<file path="config.mk">
export PLATFORM = asap7
export DESIGN_NAME = mesh_traffic_gen
export DESIGN_NICKNAME = d
export VERILOG_FILES = /design/src/rtl/mesh_tg_pkg.sv /design/src/rtl/mesh_tg_lfsr.sv /design/src/rtl/mesh_traffic_gen.sv
export SDC_FILE = /design/constraint.sdc
export NUM_CORES = 1
export LEC_CHECK = 0
export BUFFER_PORTS_ARGS = -buffer_cell BUFx4_ASAP7_75t_R
export CORE_ASPECT_RATIO = 0.9
export CORE_UTILIZATION = 59
export CORNER = BC
export CTS_BUF_LIST = BUFx16f_ASAP7_75t_R
export CTS_CLUSTER_DIAMETER = 50
export CTS_CLUSTER_SIZE = 10
export DETAILED_ROUTE_END_ITERATION = 10
export PLACE_DENSITY = 0.95
export SYNTH_ARGS = -nofsm -noshare
export SYNTH_HDL_FRONTEND = slang
export SYNTH_SLANG_ARGS = --single-unit
export TNS_END_PERCENT = 30
</file>
<file path="constraint.sdc">
# times in ps, capacitances in fF
create_clock -name clk -period 1185 [get_ports clk]
set_clock_uncertainty 5 [all_clocks]
set_input_delay 59.25 -clock clk [delete_from_list [all_inputs] [get_ports clk]]
set_output_delay 59.25 -clock clk [all_outputs]
set_load 3 [all_outputs]
</file>
<file path="src/rtl/mesh_tg_pkg.sv">
// Shared types, packet field widths and helpers for the mesh_traffic_gen block.
// The optional PAYLOAD_TAG_EN macro (see mesh_traffic_gen.sv) changes the payload layout.
package mesh_tg_pkg;

   typedef enum logic [2:0] {
      MODE_RANDOM    = 3'd0,
      MODE_SRC_BURST = 3'd1,
      MODE_ID_BURST  = 3'd2,
      MODE_EVEN_LOAD = 3'd3,
      MODE_SELF      = 3'd4
   } mode_e;

   typedef enum logic [1:0] {
      S_IDLE,
      S_RUN,
      S_DRAIN,
      S_DONE
   } state_e;

   // Header layout from the MSB down: next-jump, row, column, routing-mode bit
   localparam int unsigned JUMP_W = 8;
   localparam int unsigned ROW_W  = 4;
   localparam int unsigned COL_W  = 4;
   localparam int unsigned HDR_W  = JUMP_W + ROW_W + COL_W + 1;

   localparam logic [31:0] LFSR_POLY  = 32'h8020_0003;
   localparam logic [31:0] LFSR_RESET = 32'h0000_0001;

   // Bit offset of the second LFSR-derived terminal index (destination pick)
   localparam int unsigned IDX2_LSB = 16;

   function automatic logic [ROW_W+COL_W-1:0] term_coord(
      input logic [31:0] idx,
      input int unsigned rows,
      input int unsigned colums
   );
      logic [31:0] r;
      logic [31:0] c;
      if (idx < colums) begin
         r = '0;
         c = idx + 1;
      end else if (idx < 2 * colums) begin
         r = rows + 1;
         c = idx - colums + 1;
      end else if (idx < 2 * colums + rows) begin
         r = idx - 2 * colums + 1;
         c = '0;
      end else begin
         r = idx - 2 * colums - rows + 1;
         c = colums + 1;
      end
      return {ROW_W'(r), COL_W'(c)};
   endfunction

endpackage

</file>
<file path="src/rtl/mesh_tg_lfsr.sv">
// 32-bit Galois LFSR (right-shifting form) with synchronous load and advance enables.
// A zero seed is replaced by 1 so the register never locks up.
module mesh_tg_lfsr
   import mesh_tg_pkg::*;
(
   input  logic        clk,
   input  logic        reset,
   input  logic        load,
   input  logic        advance,
   input  logic [31:0] seed,
   output logic [31:0] state
);

   logic [31:0] stepped;

   always_comb begin
      stepped = state >> 1;
      if (state[0]) begin
         stepped = stepped ^ LFSR_POLY;
      end
   end

   always_ff @(posedge clk) begin
      if (reset) begin
         state <= LFSR_RESET;
      end else if (load) begin
         state <= (seed == '0) ? LFSR_RESET : seed;
      end else if (advance) begin
         state <= stepped;
      end
   end

endmodule

</file>
<file path="src/rtl/mesh_traffic_gen.sv">
// Traffic generator driving every edge terminal of the mesh_gnrtr router.
// Define PAYLOAD_TAG_EN to carry {issuing index, sequence number} in the payload instead of LFSR bits.
module mesh_traffic_gen
   import mesh_tg_pkg::*;
#(
   parameter int unsigned ROWS    = 4,
   parameter int unsigned COLUMS  = 4,
   parameter int unsigned PCKG_SZ = 40,
   parameter int unsigned NTERM   = 2 * ROWS + 2 * COLUMS,
   parameter int unsigned IDX_W   = $clog2(NTERM),
   parameter int unsigned NUM_W   = 16
) (
   input  logic                     clk,
   input  logic                     reset,
   input  logic                     start,
   input  logic [2:0]               cfg_mode,
   input  logic [IDX_W-1:0]         cfg_src,
   input  logic [3:0]               cfg_row,
   input  logic [3:0]               cfg_col,
   input  logic [NUM_W-1:0]         cfg_num,
   input  logic [7:0]               cfg_gap,
   input  logic                     cfg_rmode,
   input  logic                     cfg_rmode_rand,
   input  logic [31:0]              seed,
   output logic [NTERM*PCKG_SZ-1:0] data_out,
   output logic [NTERM-1:0]         pndng,
   input  logic [NTERM-1:0]         pop,
   output logic                     busy,
   output logic                     done,
   output logic [NUM_W-1:0]         issued_cnt,
   output logic                     proto_err
);

   localparam int unsigned PL_W = PCKG_SZ - HDR_W;

   if (PCKG_SZ < HDR_W + 1) begin : g_size_chk
      $error("mesh_traffic_gen: PCKG_SZ must be at least 18");
   end
`ifdef PAYLOAD_TAG_EN
   if (PL_W < IDX_W + NUM_W) begin : g_tag_chk
      $error("mesh_traffic_gen: payload too narrow for PAYLOAD_TAG_EN tag");
   end
`endif

   state_e                 state;
   state_e                 state_nxt;
   logic [31:0]            lfsr;
   logic [7:0]             gap_cnt;
   logic [IDX_W-1:0]       rr;
   logic [NTERM-1:0]       pndng_r;
   logic [NTERM-1:0]       pndng_d;
   logic [PCKG_SZ-1:0]     slot [NTERM];
   logic [NUM_W-1:0]       issued_r;
   logic                   proto_r;

   logic                   run_start;
   logic [IDX_W-1:0]       idx_a;
   logic [IDX_W-1:0]       idx_b;
   logic [IDX_W:0]         cand;
   logic                   scan_hit;
   logic [IDX_W-1:0]       scan_ch;
   logic [IDX_W-1:0]       sel;
   logic                   sel_ok;
   logic                   issue;
   logic [ROW_W+COL_W-1:0] dest;
   logic                   rmode_bit;
   logic [PL_W-1:0]        payload;
   logic [PCKG_SZ-1:0]     pkt;
   logic                   lfsr_unused;

   function automatic logic [IDX_W-1:0] reduce_idx(input logic [IDX_W-1:0] raw);
      if ({1'b0, raw} >= (IDX_W+1)'(NTERM)) begin
         return raw - IDX_W'(NTERM);
      end
      return raw;
   endfunction

   assign run_start = start && (state == S_IDLE || state == S_DONE);

   mesh_tg_lfsr u_lfsr (
      .clk     (clk),
      .reset   (reset),
      .load    (run_start),
      .advance (state == S_RUN),
      .seed    (seed),
      .state   (lfsr)
   );

   // Bits not consumed by the index/payload taps in a given build
   assign lfsr_unused = ^lfsr;

   always_ff @(posedge clk) begin
      if (reset) begin
         state <= S_IDLE;
      end else begin
         state <= state_nxt;
      end
   end

   always_comb begin
      state_nxt = state;
      case (state)
         S_IDLE, S_DONE: if (start) state_nxt = S_RUN;
         S_RUN:          if (issued_r == cfg_num) state_nxt = S_DRAIN;
         S_DRAIN:        if (pndng_r == '0) state_nxt = S_DONE;
         default:        state_nxt = S_IDLE;
      endcase
   end

   always_comb begin
      busy = (state == S_RUN) || (state == S_DRAIN);
      done = (state == S_DONE);
   end

   // Channel selection; occupancy is judged on the registered pndng only
   always_comb begin
      idx_a    = reduce_idx(lfsr[IDX_W-1:0]);
      idx_b    = reduce_idx(lfsr[IDX2_LSB +: IDX_W]);
      scan_hit = 1'b0;
      scan_ch  = rr;
      cand     = '0;
      for (int unsigned i = 0; i < NTERM; i++) begin
         cand = {1'b0, rr} + (IDX_W+1)'(i);
         if (cand >= (IDX_W+1)'(NTERM)) begin
            cand = cand - (IDX_W+1)'(NTERM);
         end
         if (!scan_hit && !pndng_r[cand[IDX_W-1:0]]) begin
            scan_hit = 1'b1;
            scan_ch  = cand[IDX_W-1:0];
         end
      end

      sel    = idx_a;
      sel_ok = 1'b1;
      dest   = term_coord(32'(idx_b), ROWS, COLUMS);
      case (cfg_mode)
         MODE_SRC_BURST: begin
            sel    = cfg_src;
            sel_ok = ({1'b0, cfg_src} < (IDX_W+1)'(NTERM));
         end
         MODE_ID_BURST: begin
            sel    = scan_ch;
            sel_ok = scan_hit;
            dest   = {cfg_row, cfg_col};
         end
         MODE_SELF: begin
            sel    = scan_ch;
            sel_ok = scan_hit;
            dest   = term_coord(32'(scan_ch), ROWS, COLUMS);
         end
         MODE_EVEN_LOAD: begin
            sel    = rr;
         end
         default: begin
            sel    = idx_a;
         end
      endcase

      issue = (state == S_RUN) && (gap_cnt == '0) && (issued_r != cfg_num)
              && sel_ok && !pndng_r[sel];

      rmode_bit = cfg_rmode_rand ? lfsr[31] : cfg_rmode;
`ifdef PAYLOAD_TAG_EN
      payload = PL_W'({sel, issued_r});
`else
      payload = PL_W'(lfsr);
`endif
      pkt = {JUMP_W'(0), dest, rmode_bit, payload};

      pndng_d = pndng_r & ~pop;
      if (issue) begin
         pndng_d[sel] = 1'b1;
      end
   end

   always_ff @(posedge clk) begin
      if (reset) begin
         pndng_r  <= '0;
         issued_r <= '0;
         gap_cnt  <= '0;
         rr       <= '0;
         proto_r  <= 1'b0;
         for (int unsigned k = 0; k < NTERM; k++) begin
            slot[k] <= '0;
         end
      end else begin
         pndng_r <= pndng_d;
         proto_r <= proto_r | (|(pop & ~pndng_r));
         if (run_start) begin
            issued_r <= '0;
            gap_cnt  <= '0;
         end else if (issue) begin
            issued_r  <= issued_r + 1'b1;
            gap_cnt   <= cfg_gap;
            rr        <= (sel == IDX_W'(NTERM - 1)) ? '0 : sel + 1'b1;
            slot[sel] <= pkt;
         end else if (state == S_RUN && gap_cnt != '0) begin
            gap_cnt <= gap_cnt - 1'b1;
         end
      end
   end

   for (genvar k = 0; k < NTERM; k++) begin : g_out
      assign data_out[k*PCKG_SZ +: PCKG_SZ] = slot[k];
   end

   assign pndng      = pndng_r;
   assign issued_cnt = issued_r;
   assign proto_err  = proto_r;

endmodule
</file>
Word-level counts from Yosys, hierarchy flattened
Memory sizes are Yosys's and may differ from the RTL's.
Cells that the tools add are included.

storage, ports and cells
  flip-flop bits (word level) = 79
  memories kept = 1
  bits of input ports = 92
  word-level logic and storage cells = 306
  output and inout bits = 675
  bits in writable memories = 512

cells by class
  reductions and logical operators = 68
  eq/ne operators = 13
  muxes and demuxes = 121
  $lt $le $gt $ge = 40
  bitwise logic cells = 8
  $add $sub $neg = 48

memory list
  name  depth  bits a word  read ports  clocked after memory_dff  wr ports  line                    RTL
  slot  16     32           16          0                         16        mesh_traffic_gen.sv:52  logic [PCKG_SZ-1:0] slot [NTERM];

operator list
  kind                     count
  $mux W4                  44
  $mux W32                 5
  $lt A4 B5 Y1 const B     17
  $ge A5 B5 Y1 const B     15
  $bmux W1 S4              17
  $sub A4 B1 Y4 const B    16
  $mux W1                  43
  $add A4 B4 Y5 const B    8
  $and A16 B16 Y16         2
  $logic_not A32 Y1        1
  $not A16 Y16             2
  $reduce_or A32 Y1        1
  $logic_not A1 Y1         30
  $logic_and A1 B1 Y1      22
  $add A4 B1 Y4 const B    5
  $add A4 B3 Y5 const B    4
  $add A16 B1 Y16 const B  1
  $add A4 B2 Y4 const B    4
  $eq A16 B16 Y1           1
  $logic_not A16 Y1        1
  $lt A4 B4 Y1 const B     4
  $mux W16                 1
  $mux W8                  2
  $ne A16 B16 Y1           1
  34 further kinds         51

Longest topological paths before layout
Gate-level depths: netlist of run 1.

  depth after elaboration = 61
  mapped depth = 24

Modules after synthesis
Synthesis of run 1 repeated with hierarchy kept, for this count alone.

unflattened totals
  cell total of the unflattened synthesis = 3413
  area total of the unflattened synthesis = 426.100 µm²

modules (own cells, without submodules)
  module            area each (µm²)  instances  cells each  sequential area each (µm²)
  mesh_traffic_gen  397.772          1          3186        163.004
  mesh_tg_lfsr      28.329           1          227         9.331

Worst setup path before layout of run 1
No wires, ideal clock.

  path type = register to register
  start = register rr[1]
  end = memory slot[0][31] (netlist bit)
  path buffers = 7
  path slack = 646.6 ps
  stages on the path, launching flop included = 23
  data required time = 1168.2 ps
  arrival time = 521.6 ps
  cell sequence = DFFHQNx1 -> BUFx6f -> BUFx6f -> BUFx4f -> AND3x1 -> XNOR2x2 -> AO21x1 -> OA211x2 -> AND4x1 -> AO32x1 -> OR5x1 -> OA211x2 -> OR3x1 -> BUFx6f -> OA211x2 -> NOR2x2 -> AO211x2 -> AND4x1 -> BUFx6f -> AO21x1 -> BUFx6f -> BUFx12f -> OAI22x1

RTL lines
  what                    line                     RTL
  start, declared         mesh_traffic_gen.sv:49   logic [IDX_W-1:0] rr;
  start signal, assigned  mesh_traffic_gen.sv:195  rr <= (sel == IDX_W'(NTERM - 1)) ? '0 : sel + 1'b1;
  end, declared           mesh_traffic_gen.sv:52

==> results.py, run 1 <==
metrics = {
    "outcome": {
        "status": "finished, final reports clean",
    },
    "worst_setup_path": {
        "critPathTopFamily": "simple AND/OR/NAND/NOR gates",
        "critical_path.cell_chain": "BUFx3 > XOR2x2 > OR3x1 > OA33x2 > AND3x1 > AND3x2 > AND4x1 > AND4x1 > OR5x1 > AOI211x1 > OR3x1 > OA211x2 > NOR2x2 > AO211x2 > AND4x1 > AO21x1 > BUFx3 > OAI22x1",
        "slowest_stage": "DFFHQNx1",
        "endpoint_kind": "register",
        "start_kind": "register",
        "path_buf_inv": 2,
        "crit_type": "register to register",
        "crit_arrival_ps": 952,
        "critical-path-max-stage-delay_ps": 108,
        "worstPathMaxFanout": 29,
        "required_ps": 1236,
        "crit_top_cell": "AND4x1",
    },
    "placed_design": {
        "globalplace.congestion": 0.670,
        "dp_cells": 3717,
        "numPortBuffers": 638,
        "dpl.hpwl_um": 8700,
    },
    "route": {
        "ant_nets": 0,
        "vias_per_cell": 8.34,
        "wl_per_cell_um": 3.27,
        "drt-initial-drc-count": 841,
        "routed-via-count": 31700,
        "drt_pre_antenna_iters": 5,
        "drt-total-wl_um": 12400,
        "remaining_drc_errors": 0,
    },
    "global_route": {
        "grt_max_degree": 74,
        "grt_pass1_wl_um": 17500,
        "grt_use_total_pct": 17.9,
        "first_global_vias": 28100,
        "overflow": 0,
    },
    "logic_synthesis": {
        "synth_top_area_share_pct": 42.6,
        "syn-mean-instance-area_sq_um": 0.132,
        "synth_warnings": 1,
        "synth_cells": 3059,
        "yosys-top-cells-count": "INVx1, DFFHQNx1, OAI22x1, BUFx2, NOR2x1",
        "syn-cell-area_sq_um": 404,
        "synth_cell_type_count": 50,
        "synth_flop_cell": "DFFHQNx1",
        "synth_area_leaders": "DFFHQNx1, OAI22x1, INVx1",
        "ys_seq_area_share_pct": 42.6,
        "async_reset_ff_share_pct": 0,
        "synthMostInstantiatedCell": "INVx1",
        "synth_largest_area_cell": "DFFHQNx1",
        "ys_seq_elements": 591,
    },
    "clock_network": {
        "cts_root_buffer": "BUFx16f",
        "cts_sinks": 591,
        "path_clk_slew_ps": 9,
        "clk_latency_ps": 69,
        "cts.path.max_buffers": 3,
        "cts_made_buffers": 69,
        "ctsResizeCount": 0,
        "cts_setup_buffers": 0,
        "cts_hold_buf": 0,
        "htree_levels": 3,
        "cts_tree": "built",
    },
    "pwr": {
        "power_density_nw_per_um2": 5010,
        "combPwrFrac_pct": 27.6,
        "power_frac_clock_pct": 37.7,
        "p_seq_share_pct": 34.7,
        "switching_share_pct": 33.0,
        "ir_drop_mv": 2.27,
        "internal_power_mw": 1.60,
        "p_leak_nw": 305,
        "p_sw_uw": 790,
        "power_mw": 2.39,
    },
    "timing": {
        "slew_headroom_pct": 17.1,
        "finalHoldViolations": 0,
        "final-setup-viol-count": 0,
        "max_freq_mhz": 1110,
        "rsz0062_at_grt": "false",
        "worstMarginPinSlew_ps": 265,
        "setup_tns_ps": 0,
        "slew_viol_final": 0,
        "fin_crit_sh_pct": 76.0,
        "period_minus_slack_ps": 901,
    },
    "finish": {
        "final_util_pct": 70.5,
        "antenna_cells": 0,
        "fin_nets": 3652,
        "drive_above_1_share_pct": 30.4,
        "final_cells": 3795,
        "fillCellCount": 2593,
        "syn_to_final_growth_pct": 18.0,
    },
    "run": {
        "cap_violations": 0,
    },
    "floorplan": {
        "floorplan.die_area_sq_um": 794,
        "die_w_um": 29.6,
        "pin_count": 767,
        "rows": 91,
        "core_area_sq_um": 677,
        "die_h_um": 26.8,
        "initial_core_util_pct": 59.8,
    },
    "worst_hold_path": {
        "hp-class": "input pin to register",
    },
}
## power groups by stage
stage / Combinational, mW / Clock, mW / Sequential [mW]
6_report: 0.660 / 0.901 / 0.829
5_1_grt: 0.670 / 0.922 / 0.829
4_1_cts: 0.643 / 0.895 / 0.829
3_5_place_dp: 0.641 / 0 / 0.846
3_3_place_gp: 0.634 / 0 / 0.845
2_1_floorplan: 0.621 / 0 / 0.814
## cells in the final DEF, fill, tap and decap left out, types with 26 or more instances in the layout
master / netlist / routed
BUFx4: 0 / 638
OAI22x1: 422 / 422
TIELOx1: 1 / 128
BUFx3: 43 / 33
AND4x1: 27 / 27
OR3x1: 49 / 49
XNOR2x2: 41 / 41
AO21x1: 100 / 100
AND2x2: 72 / 72
BUFx16f: 0 / 69
OR2x2: 75 / 75
OAI21x1: 26 / 26
NOR2x1: 153 / 153
OA211x2: 37 / 37
AND3x1: 142 / 142
AO32x1: 42 / 42
INVx1: 604 / 604
NAND2x1: 69 / 69
OA21x2: 72 / 72
DFFHQNx1: 591 / 591
## worst paths after layout
path                                   from          end  slack, ps  cells past startpoint
worst max register to register        rr[1]   slot[1][4]        284                     18
worst min-delay path                 pop[5]     pndng[5]         10                      3
worst max-delay path                  rr[1]   slot[1][4]        284                     18
worst min register to register  slot[8][22]  slot[8][22]         31                      1
## cells by family after synthesis
kind of cell | count (synthesis) | share of synthesized area [%]
AND/OR/NAND/NOR | 660 | 15.1
flip-flops | 591 | 42.6
XOR/XNOR | 48 | 1.91
buffers and inverters | 977 | 15.0
other | 1 | 0.0108
AO/OA/AOI/OAI | 782 | 25.3
## cell type report
cell class | count | area (sq um) | share of cell area [%]
clock inverters | 9 | 3.95 | 0.828
clock buffers | 69 | 22.1 | 4.64
flip-flops and latches | 591 | 172 | 36.1
repair buffers | 673 | 68.5 | 14.4
well taps | 228 | 6.65 | 1.39
multi-input cells | 1490 | 171 | 35.9
tie cells | 128 | 5.60 | 1.17
inverters | 607 | 26.6 | 5.58
## flip-flops by register name, summed over array words and instances (netlist names)
signal,cells
slot,512
u_lfsr.state,32
issued_cnt,16
pndng,16
gap_cnt,8
rr,4
state,2
proto_err,1
## through the flow
stage	area, sq um	worst slack [ps]	hold slack, ps
detailed placement	451	315	30.4
global route	477	276	7.79
CTS	477	311	3.66
global placement	450	327	30.2
finish	477	284	9.88
floorplan	410	647	29.3
## worst reg2reg max path, stage by stage (launching register included)
cell,delay (ps)
DFFHQNx1,108
BUFx3,57
XOR2x2,54
OR3x1,15
OA33x2,21
AND3x1,35
AND3x2,29
AND4x1,53
AND4x1,52
OR5x1,26
AOI211x1,13
OR3x1,60
OA211x2,60
NOR2x2,11
AO211x2,33
AND4x1,66
AO21x1,112
BUFx3,52
OAI22x1,27
## per-layer routing
| metal | wire length, um | part of all wire [%] | vias to the layer above | track usage, % |
|---|---|---|---|---|
| M1 | - | - | 10900 | - |
| M2 | 3710 | 30 | 16300 | 39.2 |
| M3 | 5680 | 46 | 3823 | 34.8 |
| M4 | 2370 | 19 | 702 | 8.92 |
| M5 | 624 | 5.0 | 6 | 5.32 |
| M6 | 1 | 0.0081 | 2 | 0 |
| M7 | 5 | 0.040 | - | 0.0766 |
Power figures use the tool's default switching activity.
==> run 2: changes to the inputs <==
--- a/config.mk
+++ b/config.mk
@@ -7,13 +7,13 @@
 export LEC_CHECK = 0
 export BUFFER_PORTS_ARGS = -buffer_cell BUFx4_ASAP7_75t_R
 export CORE_ASPECT_RATIO = 0.9
-export CORE_UTILIZATION = 59
+export CORE_UTILIZATION = 55
 export CORNER = BC
 export CTS_BUF_LIST = BUFx16f_ASAP7_75t_R
 export CTS_CLUSTER_DIAMETER = 50
 export CTS_CLUSTER_SIZE = 10
 export DETAILED_ROUTE_END_ITERATION = 10
-export PLACE_DENSITY = 0.95
+export PLACE_DENSITY = 0.94
 export SYNTH_ARGS = -nofsm -noshare
 export SYNTH_HDL_FRONTEND = slang
 export SYNTH_SLANG_ARGS = --single-unit
==> constraint.sdc (replaced) <==
# times in ps, capacitances in fF
create_clock -name clk -period 920 [get_ports clk]
set_clock_uncertainty 5 [all_clocks]
set_input_delay 46 -clock clk [delete_from_list [all_inputs] [get_ports clk]]
set_output_delay 46 -clock clk [all_outputs]
set_load 3 [all_outputs]
==> results.py, run 2 (same netlist as run 1, synthesis figures left out) <==
metrics = {
    "finish": {
        "final_util_pct": 66.3,
        "max_flop_register": "slot",
        "final_cells": 3833,
        "largest_reg_flops": 512,
        "fin_nets": 3682,
        "mostFrequentLayoutCell": "BUFx4",
        "drive_above_1_share_pct": 31.1,
        "final_cell_mix": "BUFx4, INVx1, DFFHQNx1, OAI22x1, NOR2x1",
        "syn_to_final_growth_pct": 18.6,
        "top_regs": "slot (512), u_lfsr.state (32)",
        "stdcell_area_sq_um": 480,
        "antenna_cells": 0,
    },
    "clock_network": {
        "cts_made_buffers": 69,
        "cts_tree": "built",
        "cts_setup_buffers": 0,
        "cts_sinks": 591,
        "htree_levels": 3,
        "clk_latency_ps": 69,
        "cts_root_buffer": "BUFx16f",
        "ctsResizeCount": 0,
        "path_clk_slew_ps": 8,
        "cts.path.max_buffers": 3,
    },
    "placed_design": {
        "globalplace.congestion": 0.658,
        "numPortBuffers": 638,
        "dpl.hpwl_um": 8810,
        "dp_cells": 3734,
        "place_area_sq_um": 452,
    },
    "floorplan": {
        "core_area_sq_um": 724,
        "rows": 94,
        "initial_core_util_pct": 55.9,
        "floorplan.die_area_sq_um": 848,
        "die_h_um": 27.7,
        "die_w_um": 30.6,
        "pin_count": 767,
    },
    "pwr": {
        "combPwrFrac_pct": 27.7,
        "power_frac_clock_pct": 37.6,
        "switching_share_pct": 33.0,
        "p_sw_mw": 1.02,
        "ir_drop_mv": 3.03,
        "p_seq_share_pct": 34.6,
        "internal_power_mw": 2.06,
        "power_density_nw_per_um2": 6420,
        "p_leak_nw": 307,
    },
    "global_route": {
        "grt_use_total_pct": 16.7,
        "grt_pass1_wl_um": 17400,
        "grt_max_degree": 87,
        "first_global_vias": 27900,
        "overflow": 0,
    },
    "worst_setup_path": {
        "required_ps": 970,
        "endpoint_kind": "register",
        "r2r_cells": 17,
        "crit_type": "register to register",
        "crit_top_cell": "OA211x2",
        "slowest_stage": "DFFHQNx1",
        "start_kind": "register",
        "crit_arrival_ps": 875,
        "r2r_end": "slot[0][11]",
        "reg2reg_from": "rr[0]",
        "critical-path-max-stage-delay_ps": 99,
        "critical_path.cell_chain": "INVx3 > OA211x2 > OR4x2 > AND3x1 > AND3x2 > AND3x1 > AO32x1 > OR5x1 > OA211x2 > OR3x1 > OA211x2 > NOR2x2 > AO211x2 > AND4x1 > AO21x1 > BUFx3 > OAI22x1",
        "worstPathMaxFanout": 26,
        "regToRegSetupSlack_ps": 95,
    },
    "outcome": {
        "status": "finished, final reports clean",
    },
    "timing": {
        "slew_headroom_pct": 22.9,
        "period_minus_slack_ps": 825,
        "worstMarginPinSlew_ps": 247,
        "rsz0062_at_grt": "false",
        "slew_viol_final": 0,
        "whs_ps": 7.87,
        "max_freq_mhz": 1210,
        "final-setup-viol-count": 0,
        "finalHoldViolations": 0,
        "setup_tns_ps": 0,
        "fin_crit_sh_pct": 89.7,
    },
    "worst_hold_path": {
        "hp-start": "seed[31]",
        "hold_path_end": "u_lfsr.state[31]",
        "hp-class": "input pin to register",
        "hold_depth": 3,
    },
    "route": {
        "remaining_drc_errors": 0,
        "drt-total-wl_um": 12300,
        "ant_nets": 0,
        "wl_per_cell_um": 3.21,
        "vias_per_cell": 8.29,
        "drt-initial-drc-count": 769,
        "routed-via-count": 31800,
        "drt_pre_antenna_iters": 4,
    },
    "run": {
        "cap_violations": 0,
    },
}
run 2: cell count changes in the layout (fill, tap and decap cells not counted), sizes merged:
| cell | delta |
|---|---|
| BUF | +30 |
run 2: worst max-delay path by stage:
stage                  endpoint  start  depth (start not counted)  slack (ps)
floorplan           slot[0][31]  rr[1]                         22         382
global placement     slot[0][5]  rr[0]                         17         135
detailed placement   slot[0][4]  rr[0]                         17         126
CTS                 slot[0][11]  rr[0]                         17         119
global route         slot[2][4]  rr[0]                         17          86
finish              slot[0][11]  rr[0]                         17          95
run 2: metal layers:
metal  up-vias  GRT usage, %  wire, um
M7           -             0         0
M6           0             0         1
M5          14          5.09       691
M4         675          8.12      2280
M3        3646          32.2      5500
M2       16500          36.7      3850
M1       10900             -         -
run 2: per-stage QoR:
stage,setup WS (ps),power (mW)
4_1_cts,119,3.06
5_1_grt,86.3,3.13
2_1_floorplan,382,1.85
3_3_place_gp,135,1.91
3_5_place_dp,126,1.92
6_report,95.2,3.08
run 2: worst max-delay path, delay by kind of cell (launching register included):
kind	cells	cell delay, ps
simple gates	8	290
buf+inv	2	92
flops	1	99
compound gates	7	296
run 2: area by class of cell:
class | instances | area [sq um]
Multi-Input combinational cell | 1490 | 171
Timing Repair Buffer | 703 | 71.0
Clock buffer | 69 | 22.1
Tie cell | 128 | 5.60
Fill cell | 2868 | 244
Clock inverter | 9 | 3.95
Inverter | 607 | 26.6
Tap cell | 236 | 6.88
Sequential cell | 591 | 172
run 2: power groups by stage:
stage	Sequential (mW)	Combinational [mW]	Clock, mW
after detailed placement	1.09	0.830	0
after global placement	1.09	0.820	0
after CTS	1.07	0.835	1.16
after floorplan	1.05	0.800	0
final	1.07	0.854	1.16
after global routing	1.07	0.870	1.19
run 2: timing repair:
action                                 in CTS  in global routing
setup endpoints to repair                   0                  0
hold buffers                               21                  0
endpoints found under the hold margin      21                  0
==> run 3: changes to the inputs <==
==> constraint.sdc (replaced) <==
# times in ps, capacitances in fF
create_clock -name clk -period 920 [get_ports clk]
set_clock_uncertainty 5 [all_clocks]
set_input_delay 138 -clock clk [delete_from_list [all_inputs] [get_ports clk]]
set_output_delay 138 -clock clk [all_outputs]
set_load 3 [all_outputs]
==> results.py, run 3 (same netlist as run 1, synthesis figures left out) <==
metrics = {
    "pwr": {
        "power_frac_clock_pct": 37.7,
        "power_mw": 3.08,
        "p_leak_nw": 306,
        "power_density_nw_per_um2": 6430,
        "combPwrFrac_pct": 27.7,
        "switching_share_pct": 33.0,
        "internal_power_mw": 2.06,
        "p_sw_mw": 1.02,
        "p_seq_share_pct": 34.7,
        "ir_drop_mv": 3.03,
    },
    "clock_network": {
        "cts_made_buffers": 69,
        "cts_setup_buffers": 0,
        "ctsResizeCount": 0,
        "cts_tree": "built",
        "cts_root_buffer": "BUFx16f",
        "cts_sinks": 591,
        "cts.path.max_buffers": 3,
        "clk_latency_ps": 69,
        "cts_hold_buf": 0,
        "htree_levels": 3,
        "path_clk_slew_ps": 8,
    },
    "finish": {
        "antenna_cells": 0,
        "max_flop_register": "slot",
        "top_regs": "slot (512), u_lfsr.state (32)",
        "stdcell_area_sq_um": 478,
        "fillCellCount": 2893,
        "multi_input_area_sq_um": 171,
        "seq_area_sq_um": 172,
        "largest_reg_flops": 512,
        "mostFrequentLayoutCell": "BUFx4",
        "final_cells": 3812,
        "final_cell_mix": "BUFx4, INVx1, DFFHQNx1, OAI22x1, NOR2x1",
        "drive_above_1_share_pct": 30.6,
        "syn_to_final_growth_pct": 18.3,
        "fin_nets": 3661,
    },
    "global_route": {
        "grt_max_degree": 87,
        "grt_use_total_pct": 16.6,
        "overflow": 0,
        "first_global_vias": 27800,
        "grt_pass1_wl_um": 17300,
    },
    "timing": {
        "period_minus_slack_ps": 825,
        "slew_headroom_pct": 22.3,
        "worstMarginPinSlew_ps": 249,
        "fin_crit_sh_pct": 89.7,
        "slew_viol_final": 0,
        "rsz0062_at_grt": "false",
        "final-setup-viol-count": 0,
        "setup_tns_ps": 0,
        "fin_ws_ps": 95.1,
        "max_freq_mhz": 1210,
        "finalHoldViolations": 0,
    },
    "floorplan": {
        "core_area_sq_um": 724,
        "pin_count": 767,
        "die_w_um": 30.6,
        "die_h_um": 27.7,
        "initial_core_util_pct": 55.9,
        "floorplan.die_area_sq_um": 848,
        "rows": 94,
    },
    "worst_setup_path": {
        "worstPathMaxFanout": 26,
        "crit_arrival_ps": 875,
        "start_kind": "register",
        "crit_type": "register to register",
        "required_ps": 970,
        "endpoint_kind": "register",
    },
    "route": {
        "routed-via-count": 31400,
        "wl_per_cell_um": 3.22,
        "remaining_drc_errors": 0,
        "drt_pre_antenna_iters": 4,
        "ant_nets": 0,
        "drt-initial-drc-count": 771,
        "vias_per_cell": 8.25,
        "drt-total-wl_um": 12300,
    },
    "placed_design": {
        "numPortBuffers": 638,
        "pre_cts_slack_ps": 126,
        "dpl.hpwl_um": 8810,
        "dp_cells": 3734,
        "globalplace.congestion": 0.658,
        "place_area_sq_um": 452,
    },
    "outcome": {
        "status": "finished, final reports clean",
    },
    "worst_hold_path": {
        "hp-class": "register to register",
    },
    "run": {
        "cap_violations": 0,
    },
}
-- run 3: layout make-up --
cell class | instances | area share, %
clock buffer | 69 | 4.63
multi-input combinational | 1490 | 35.8
clock inverter | 9 | 0.826
tap | 236 | 1.44
timing repair buffer | 682 | 14.5
sequential | 591 | 36.0
tie | 128 | 1.17
inverter | 607 | 5.57
-- run 3: worst max-delay path, cell delays in order (launching register included) --
cell and delay (ps):
DFFHQNx1 99, INVx3 48, OA211x2 55, OR4x2 38, AND3x1 30, AND3x2 25, AND3x1 31, AO32x1 37
OR5x1 33, OA211x2 28, OR3x1 57, OA211x2 57, NOR2x2 11, AO211x2 33, AND4x1 66, AO21x1 71
BUFx3 45, OAI22x1 16
-- run 3: metal layers --
metal,global-route usage (%),wire (um),share of wire (%),up-vias
M5,5.06,686,5.6,16
M6,0,4,0.033,0
M1,-,-,-,10900
M7,0,0,0,-
M3,32.0,5460,45,3523
M2,36.4,3810,31,16400
M4,8.28,2300,19,683
-- run 3: worst paths after layout --
| kind | startpoint | endpoint | slack, ps | depth (start not counted) |
|---|---|---|---|---|
| min reg2reg | slot[3][26] | slot[3][26] | 31 | 1 |
| min | slot[3][26] | slot[3][26] | 31 | 1 |
| max reg2reg | rr[0] | slot[0][11] | 95 | 17 |
| max | rr[0] | slot[0][11] | 95 | 17 |
-- run 3: metrics by stage --
stage,hold WS [ps],util [%]
final,30.7,66.1
after global routing,31.0,66.1
after CTS,30.7,66.1
after detailed placement,30.4,62.5
after global placement,30.2,62.4
after floorplan,29.3,-
-- run 3: power by group through the flow --
stage | Sequential, mW | Clock (mW) | Combinational [mW]
floorplan | 1.05 | 0 | 0.800
global placement | 1.09 | 0 | 0.820
detailed placement | 1.09 | 0 | 0.830
CTS | 1.07 | 1.16 | 0.833
global route | 1.07 | 1.19 | 0.868
finish | 1.07 | 1.16 | 0.852
